==> config.mk <==
export PLATFORM = ihp-sg13g2
export DESIGN_NAME = serial_subtractor
export DESIGN_NICKNAME = d
export VERILOG_FILES = /design/src/rtl/serial_subtractor.sv
export SDC_FILE = /design/constraint.sdc
export NUM_CORES = 1
export LEC_CHECK = 0
export BUFFER_PORTS_ARGS = -buffer_cell sg13g2_buf_2
export CORE_ASPECT_RATIO = 0.5
export CORE_MARGIN = 20
export CORE_UTILIZATION = 25
export DETAILED_ROUTE_END_ITERATION = 12
export GPL_ROUTABILITY_DRIVEN = 0
export GPL_TIMING_DRIVEN = 0
export HOLD_SLACK_MARGIN = 0.05
export PLACE_DENSITY = 0.46
export RECOVER_POWER = 50
export SLEW_MARGIN = 20
export SYNTH_ARGS = -nofsm -noshare
export SYNTH_HDL_FRONTEND = slang
export SYNTH_SLANG_ARGS = --single-unit
==> constraint.sdc <==
create_clock -name clk -period 1.09 [get_ports clk]
set_input_delay 0.218 -clock clk [delete_from_list [all_inputs] [get_ports clk]]
set_output_delay 0.218 -clock clk [all_outputs]
set_load 0.05 [all_outputs]
==> src/rtl/serial_subtractor.sv <==
// Bit-serial subtractor: computes a-b LSB first, one bit per clock, through an IDLE/RUN/DONE FSM.
// Optional borrow-in port enabled by defining SERIAL_SUB_BIN_EN.
module serial_subtractor #(
  parameter int WIDTH = 8
) (
  input  logic             clk,
  input  logic             rst,
  input  logic             start,
  input  logic [WIDTH-1:0] a,
  input  logic [WIDTH-1:0] b,
`ifdef SERIAL_SUB_BIN_EN
  input  logic             bin,
`endif
  output logic             busy,
  output logic             done,
  output logic [WIDTH-1:0] diff,
  output logic             borr
);

  localparam int CW = (WIDTH > 1) ? $clog2(WIDTH) : 1;
  localparam logic [CW-1:0] LAST = CW'(WIDTH - 1);

  typedef enum logic [1:0] {IDLE, RUN, DONE} state_t;

  state_t           state;
  logic [WIDTH-1:0] sa;
  logic [WIDTH-1:0] sb;
  logic [WIDTH-1:0] work;
  logic [CW-1:0]    cnt;
  logic             brw;
  logic             brw_load;

  logic             x;
  logic             y;
  logic             d;
  logic             bout;
  logic [WIDTH-1:0] work_next;

`ifdef SERIAL_SUB_BIN_EN
  assign brw_load = bin;
`else
  assign brw_load = 1'b0;
`endif

  always_comb begin
    x         = sa[0];
    y         = sb[0];
    d         = x ^ y ^ brw;
    bout      = (~x & y) | (~(x ^ y) & brw);
    work_next = {d, work[WIDTH-1:1]};
  end

  always_ff @(posedge clk) begin
    if (rst) begin
      state <= IDLE;
      sa    <= '0;
      sb    <= '0;
      work  <= '0;
      cnt   <= '0;
      brw   <= 1'b0;
      busy  <= 1'b0;
      done  <= 1'b0;
      diff  <= '0;
      borr  <= 1'b0;
    end else begin
      case (state)
        IDLE: begin
          done <= 1'b0;
          if (start) begin
            sa    <= a;
            sb    <= b;
            work  <= '0;
            cnt   <= '0;
            brw   <= brw_load;
            busy  <= 1'b1;
            state <= RUN;
          end
        end
        RUN: begin
          sa   <= sa >> 1;
          sb   <= sb >> 1;
          work <= work_next;
          brw  <= bout;
          cnt  <= cnt + CW'(1);
          // The last bit's d and bout are taken straight from the combinational stage.
          if (cnt == LAST) begin
            diff  <= work_next;
            borr  <= bout;
            busy  <= 1'b0;
            done  <= 1'b1;
            state <= DONE;
          end
        end
        DONE: begin
          done  <= 1'b0;
          state <= IDLE;
        end
        default: begin
          busy  <= 1'b0;
          done  <= 1'b0;
          state <= IDLE;
        end
      endcase
    end
  end

endmodule

# After elaboration in Yosys (flattened, before gate mapping)
# Cells that the tools add are included.
word_totals:
  register_bits: 41
  wordCells: 48
  in_bits: 19
  output_inout_bits: 11
op_classes:
  add_sub_neg: 1
  muxes: 16
  eq_ne: 5
  n_reduce_logical: 7
  bitwise_logic: 9
op_table:
  columns: ["op", "n"]
  rows:
  - ["$pmux W8 S2", 3]
  - ["$mux W8", 3]
  - ["$pmux W3 S2", 1]
  - ["$reduce_and A2 Y1", 3]
  - ["$mux W2", 2]
  - ["$ne A2 B2 Y1 const B", 2]
  - ["$not A1 Y1", 4]
  - ["$pmux W2 S2", 1]
  - ["$add A3 B1 Y3 const B", 1]
  - ["$eq A3 B3 Y1 const B", 1]
  - ["$mux W1", 3]
  - ["$mux W3", 1]
  - ["$pmux W1 S3", 1]
  - ["$reduce_and A3 Y1", 1]
  - ["$and A1 B1 Y1", 2]
  - ["$eq A2 B1 Y1 const B", 1]
  - ["$eq A2 B2 Y1 const B", 1]
  - ["$logic_not A2 Y1", 1]
  - ["$pmux W1 S2", 1]
  - ["$reduce_bool A2 Y1", 1]
  - ["$reduce_or A2 Y1", 1]
  - ["$xor A1 B1 Y1", 2]
  - ["$or A1 B1 Y1", 1]

# Depth between registers and ports, before layout
# Gate-level depths: netlist of the first run.
depth:
  depth_word: 5
  mapped_depth: 7
  depth_no_buf: 4

# Least setup slack after synthesis of the first run
# Ideal clock, no wire load.
synth_path:
  kind: "reg-to-reg"
  startpoint: "reg state[1]"
  endpoint: "reg sa[6]"
  n_path_buf: 2
  setup_ns: 0.118
  synth_period_minus_slack_ns: 0.876
  path_stages_with_launch: 7
  path_slack_ns: 0.214
  arrival_ns: 0.758
  t_required_ns: 0.972
  cell_sequence: "dfrbpq_1 -> nand2b_2 -> buf_8 -> buf_16 -> mux2_1 -> a22oi_1 -> inv_1"
synth_between:
  elab_chain_len: 3
  word_cells_on_any_way: 6
  classes_between: "eq/ne (2); mux (1); reduce/logical (3)"
synth_lines:
  columns: ["element", "line_no", "text"]
  rows:
  - ["from (decl)", "25", "state_t state;"]
  - ["from (signal assigned)", "55", "state <= IDLE;"]
  - ["from (signal assigned)", "76", "state <= RUN;"]
  - ["from (signal assigned)", "91", "state <= DONE;"]
  - ["$eq A2 B1 Y1 or $logic_not A2 Y1 (tied branches)", "66", "case (state)"]
  - ["$reduce_bool A2 Y1 (no source line) or $ne A2 B2 Y1 (tied branches)", null, null]
  - ["$reduce_and A2 Y1 (no source line)", null, null]
  - ["to (signal assigned)", "80", "sa <= sa >> 1;"]
  - ["to (decl)", "26", "logic [WIDTH-1:0] sa;"]
# Parallel ways exist; a longest one is shown, timed or not.
# A chain may end at the register's enable or synchronous reset.

# Worst setup path in the final report of the first run
layout_path:
  startpoint: "reg state[0]"
  endpoint: "reg sa[3]"
# Same word-level chain as after synthesis.

==> qor.yml, run 1 <==
outcome:
  outcome: "completed"
floorplanning:
  num_rows: 21
  die_x_um: 207
  dieArea_um2: 25500
  ios: 30
  tapCellCount: 0
  core_um2: 13200
  die_h_um: 123
  start_util_pct: 26.3
clock_tree:
  clock-sinks: 40
  clock_latency_ns: 0.17
  cts_buffers: 9
  postCtsHoldBufs: 0
  cts_buffer_depth: 2
  cts_tree: "built"
  root_buffer: "buf_8"
  clk_pin_slew_ns: 0.03
  cts_max_level: 3
grt:
  grt_use_total_pct: 3.60
  antenna_found_initial: 0
  grt_max_degree: 9
  grt_pass1_vias: 1556
  gr-total-overflow: 0
  grt_pass1_wl_um: 9900
critical_path:
  critPathMaxStageDelay_ns: 0.19
  start_kind: "flip-flop"
  worst-endpoint-arrival_ns: 1.09
  cp.required_ns: 1.15
  critPathKind: "reg -> reg"
  crit_chain: "buf_16 -> buf_16 -> or2_1 -> a21oi_2 -> buf_8 -> buf_8 -> a22oi_1 -> inv_1"
  critPathSlowestCell: "dfrbpq_2"
  endpoint_kind: "flip-flop"
  path_max_fanout: 8
drt:
  firstDrtPassIters: 4
  route.detailed.drc: 0
  detail_route.wl_per_cell_um: 23.3
  routed-via-count: 1389
  wl_um: 6350
  antenna_left: 0
  dr_wl_metal4_um: 31
  wl_metal2_um: 3310
  wl_metal3_um: 3010
  viasPerCell: 5.09
  drt_iter0_markers: 55
synth:
  synth_warnings: 1
  netlist_area_um2: 3480
  synth_xor_area_share_pct: 0.835
  synth_compound_area_share_pct: 12.5
  ys_seq_elements: 40
  syn_inst: 182
  avgSynthCellArea_um2: 19.1
  ys_seq_area_share_pct: 56.4
  synth_comb_area_leader: "compound AO/OA/AOI/OAI gates"
  synth-simple-area-share_pct: 11.8
  synthMuxAreaShare_pct: 8.35
  synthDistinctLibCells: 25
placement:
  port_buffers: 29
  dpl-instance-area_um2: 4100
  post-dp-hpwl_um: 4900
finish:
  finalNetCount: 294
  nFillCells: 871
  final_area_um2: 4510
  seqCellArea_um2: 1960
  syn2layout_area_growth_pct: 29.6
  diodes: 0
  drive_gt1_share_pct: 19.8
  multiInputGateArea_um2: 1170
sta:
  holdWs_ns: 0.254
  min_period_ns: 1.03
  finalCritPeriodShare_pct: 94.9
  setup_viol: 0
  rsz0062_at_grt: "true"
  drv_fanout: 0
  timing.slew.headroom_pct: 91.0
  tns_ns: 0
  max_freq_mhz: 967
  worst_pin_slew_ns: 0.227
  finalHoldViolations: 0
  skew_ns: 0.00194
  slew_viol_final: 0
pwr:
  p_leak_uw: 0.568
  ir_worst_vdd_v: 0.00969
  p_per_area_nw_per_um2: 738
min_path:
  worst_hold_path_type: "in -> reg"
run:
  cap_violations: 0
[critical path: cells and delay by family, from the launching register on]
family | cells | cell delay [ns]
compound gates | 2 | 0.22
flops | 1 | 0.19
buf+inv | 5 | 0.39
simple gates | 1 | 0.12
[final cells by class]
cell class                      count  share of cell area [%]
Multi-Input combinational cell    108                    26.0
Buffer                              8                    4.47
Timing Repair Buffer               44                    11.9
Clock buffer                        9                    4.71
Sequential cell                    40                    43.6
Inverter                           24                    2.90
Tie cell                           40                    6.44
[where the power goes]
group	total [µW]	internal, µW	switching (µW)
combinational	260	147	113
clock	989	605	383
sequential	2080	2050	22.8
total	3330	2810	519
[Yosys cell counts]
| cell | instances | share of area (%) |
|---|---|---|
| nand2b_2 | 1 | 0.42 |
| tiehi | 1 | 0.21 |
| buf_8 | 4 | 2.7 |
| nor2b_1 | 5 | 1.3 |
| nand3_1 | 3 | 0.78 |
| nand2b_1 | 1 | 0.26 |
| a21oi_1 | 12 | 3.1 |
| buf_1 | 1 | 0.21 |
| dfrbpq_1 | 40 | 56 |
| mux2_1 | 16 | 8.3 |
| nor2_2 | 3 | 0.94 |
| and2_1 | 2 | 0.52 |
| xnor2_1 | 2 | 0.83 |
| nor3_2 | 2 | 0.94 |
| a22oi_1 | 25 | 7.8 |
| nand2_1 | 20 | 4.2 |
| buf_4 | 1 | 0.42 |
| inv_1 | 24 | 3.8 |
| a21oi_2 | 1 | 0.42 |
| a21o_1 | 1 | 0.37 |
| o21ai_1 | 3 | 0.78 |
| nor2_1 | 8 | 1.7 |
| buf_2 | 1 | 0.26 |
| buf_16 | 2 | 2.6 |
| or2_1 | 3 | 0.78 |
[registers in the layout (all words and copies together), names as in the netlist]
name	count
cnt	3
state	2
sb	8
borr	1
diff	8
sa	8
work	7
done	1
busy	1
brw	1
[stage by stage]
step                      instances  worst slack [ns]  total power [µW]  utilization (%)
after floorplan                 221             0.214              2250                -
after global placement          250            0.0835              2310             30.4
after detailed placement        260            -0.573              2320             31.0
after CTS                       270           0.00126              3350             33.6
after global routing            273          -0.00669              3440             34.1
final                           273            0.0560              3330             34.1
[cells in the final DEF, fill, tap and decap left out, types with 3 or more instances in the layout]
master / Yosys / layout
nand3_1: 3 / 3
tiehi: 1 / 40
o21ai_1: 3 / 3
inv_1: 24 / 24
nor2_1: 8 / 8
or2_1: 3 / 3
buf_16: 2 / 5
buf_8: 4 / 17
nor2b_1: 5 / 5
a22oi_1: 25 / 25
dfrbpq_1: 40 / 38
buf_2: 1 / 21
nand2_1: 20 / 19
buf_1: 1 / 18
nor2_2: 3 / 3
a21oi_1: 12 / 11
mux2_1: 16 / 16
[path summary, 6_finish.rpt]
check | startpoint | endpoint | slack (ns) | depth (start not counted)
min | rst | diff[6]$_SDFFE_PP0P_ | 0.25 | 3
max reg2reg | state[0]$_SDFFE_PP0P_ | sa[3]$_SDFFE_PP0P_ | 0.06 | 8
max | state[0]$_SDFFE_PP0P_ | sa[3]$_SDFFE_PP0P_ | 0.06 | 8
min reg2reg | diff[6]$_SDFFE_PP0P_ | diff[6]$_SDFFE_PP0P_ | 0.29 | 2
[what timing repair did]
item / 4_1_cts / 5_1_grt
resized for setup: 23 / 8
setup endpoints to repair: 33 / 24
setup buffers: 1 / 4
pin swaps: 1 / 4
[kinds of logic (layout without fill, tap and decap cells)]
group | Yosys count | count (layout)
DFF | 40 | 40
buffers and inverters | 33 | 85
muxes | 16 | 16
and+or+nand+nor | 48 | 48
AOI/OAI and AO/OA | 42 | 42
xor gates and xnor gates | 2 | 2
other | 1 | 40
[metal layers]
layer / global-route usage (%) / share of wire [%]
Metal5: 0 / 0
Metal3: 6.26 / 47
Metal2: 8.32 / 52
Metal4: 0 / 0.49
Power figures use the tool's default switching activity.
==> run 2, diff against run 1 <==
PLACE_DENSITY = 0.47   (was 0.46)
clock period = 0.8 ns   (was 1.09 ns; I/O delays follow)
==> run 2 against run 1 <==
  * The flow now finishes with violations (negative setup slack)
  * Clock skew up 0.0013 ns
  * Final cell count rose by 8.4%
  * Highest routed layer unchanged
  * Via count rose by 4.5%
  * Critical path depth did not move
  * Sequential power is 36% higher
  * Combinational power is 42% higher
  * Die area stayed put
  * Clock power grew 47%
==> qor.yml, run 2 (synthesis results as in run 1) <==
outcome:
  outcome: "finished with violations"
  violations: "negative setup slack"
sta:
  timing.slew.headroom_pct: 91.2
  worst_pin_slew_ns: 0.221
  setup_viol: 36
  max_freq_mhz: 1050
  rsz0062_at_grt: "true"
  min_period_ns: 0.950
  finalHoldViolations: 0
  skew_ns: 0.00326
  setup_ws_ns: -0.150
  finalCritPeriodShare_pct: 119
  slew_viol_final: 0
  drv_fanout: 0
grt:
  grt_max_degree: 9
  grt_pass1_vias: 1563
  grt_pass1_wl_um: 10300
  grt_use_total_pct: 3.67
  gr-total-overflow: 0
  antenna_found_initial: 0
finish:
  largest_registers: "diff x8, sa x8, sb x8"
  finalNonFillerCells: 296
  syn2layout_area_growth_pct: 39.7
  layout_commonest_cell: "tiehi"
  final_cell_mix: "40 x tiehi, 36 x buf_2, 35 x dfrbpq_1, 25 x a22oi_1, 24 x inv_1"
  drive_gt1_share_pct: 34.1
  diodes: 0
  final_area_um2: 4860
  nFillCells: 876
  utilization_pct: 36.8
  finalNetCount: 311
pwr:
  p_sw_uw: 738
  seqPwrFrac_pct: 60.8
  p_per_area_nw_per_um2: 957
  pwr-share-clk_pct: 31.2
  p_leak_uw: 0.548
  ir_worst_vdd_v: 0.0147
  p_sw_share_pct: 15.9
  comb_power_share_pct: 8.0
  intPower_uw: 3910
floorplanning:
  ios: 30
  die_x_um: 207
  num_rows: 21
  start_util_pct: 26.3
  tapCellCount: 0
  die_h_um: 123
  core_um2: 13200
  dieArea_um2: 25500
clock_tree:
  clk_pin_slew_ns: 0.03
  cts_buffer_depth: 2
  postCtsHoldBufs: 0
  cts_max_level: 3
  cts_tree: "built"
  clock-sinks: 40
  root_buffer: "buf_8"
  cts_buffers: 9
  clock_latency_ns: 0.17
critical_path:
  worst-endpoint-arrival_ns: 1.00
  start_kind: "flip-flop"
  critPathSlowestCell: "dfrbpq_2"
  critPathMaxStageDelay_ns: 0.19
  crit_chain: "buf_8 -> nand2b_2 -> buf_16 -> buf_16 -> buf_16 -> mux2_1 -> a22oi_1 -> inv_1"
  crit_top_cell: "buf_16"
  critPathKind: "reg -> reg"
  endpoint_kind: "flip-flop"
  critPathTopFamily: "buffers and inverters"
  crit_buf_inv: 5
  cp.required_ns: 0.86
  path_max_fanout: 8
drt:
  viasPerCell: 4.91
  dr_wl_metal4_um: 22
  routed-via-count: 1452
  wl_metal2_um: 3700
  wl_um: 6610
  firstDrtPassIters: 4
  drt_iter0_markers: 65
  route.detailed.drc: 0
  antenna_left: 0
  wl_metal3_um: 2890
  detail_route.wl_per_cell_um: 22.3
placement:
  dpl-instance-area_um2: 4140
  place_inst: 260
  dpl_worst_slack_ns: -0.814
  port_buffers: 29
  post-dp-hpwl_um: 4970
run:
  cap_violations: 0
min_path:
  worst_hold_path_type: "in -> reg"
run 2: cell count changes in the layout (fill, tap and decap cells not counted), moves of 3 or more:
| cell | change |
|---|---|
| buf_2 | +15 |
| a21oi_1 | -9 |
| a21oi_2 | +9 |
| nand2_1 | -9 |
| nand2_2 | +9 |
| nor2_1 | -5 |
| nor2_2 | +5 |
| buf_1 | +4 |
| dfrbpq_1 | -3 |
| dfrbpq_2 | +3 |
run 2: area by class of cell:
| class | count | area [µm²] | area share [%] |
|---|---|---|---|
| Buffer | 7 | 158 | 3.25 |
| Clock buffer | 15 | 256 | 5.26 |
| Inverter | 24 | 131 | 2.69 |
| Multi-Input combinational cell | 108 | 1280 | 26.4 |
| Sequential cell | 40 | 1970 | 40.5 |
| Tie cell | 40 | 290 | 5.97 |
| Timing Repair Buffer | 62 | 777 | 16.0 |
run 2: what timing repair did:
action / 4_1_cts / 5_1_grt
setup endpoints to repair: 39 / 39
cloned: 0 / 0
hold endpoints to repair: 0 / 0
resized for setup: 40 / 18
pin swaps: 9 / 10
setup buffers: 17 / 6
run 2: power groups by stage:
stage	clock, µW	sequential [µW]	combinational (µW)
finish	1450	2830	370
global route	1590	2830	404
CTS	1510	2830	356
detailed placement	0	2850	307
global placement	0	2850	291
floorplan	0	2850	218
run 2: through the flow:
stage / total power, µW / setup TNS (ns) / hold slack, ns
detailed placement: 3160 / -22.25 / 0.281
finish: 4650 / -4.12 / 0.207
CTS: 4700 / -3.76 / 0.202
global placement: 3140 / -3.58 / 0.281
floorplan: 3070 / -0.460 / 0.273
global route: 4820 / -5.87 / 0.208
run 2: worst reg2reg max path, delay by kind of cell (launching register included):
| kind | cells | stage delay, ns |
|---|---|---|
| DFF | 1 | 0.19 |
| and+or+nand+nor | 1 | 0.08 |
| buffers and inverters | 5 | 0.36 |
| AOI/OAI and AO/OA | 1 | 0.08 |
| muxes | 1 | 0.12 |
run 2: worst paths after layout:
path                     endpoint  slack, ns                  start  depth (start not counted)
max reg2reg    sb[6]$_SDFFE_PP0P_      -0.15  state[0]$_SDFFE_PP0P_                          8
min          diff[6]$_SDFFE_PP0P_       0.21                    rst                          3
max            sb[6]$_SDFFE_PP0P_      -0.15  state[0]$_SDFFE_PP0P_                          8
min reg2reg  diff[7]$_SDFFE_PP0P_       0.29   diff[7]$_SDFFE_PP0P_                          2
run 2: layer usage:
metal | up-vias | GRT usage (%) | share of wire, %
Metal1 | 835 | - | -
Metal5 | - | 0 | 0
Metal3 | 10 | 6.11 | 44
Metal4 | 0 | 0 | 0.33
Metal2 | 607 | 8.84 | 56
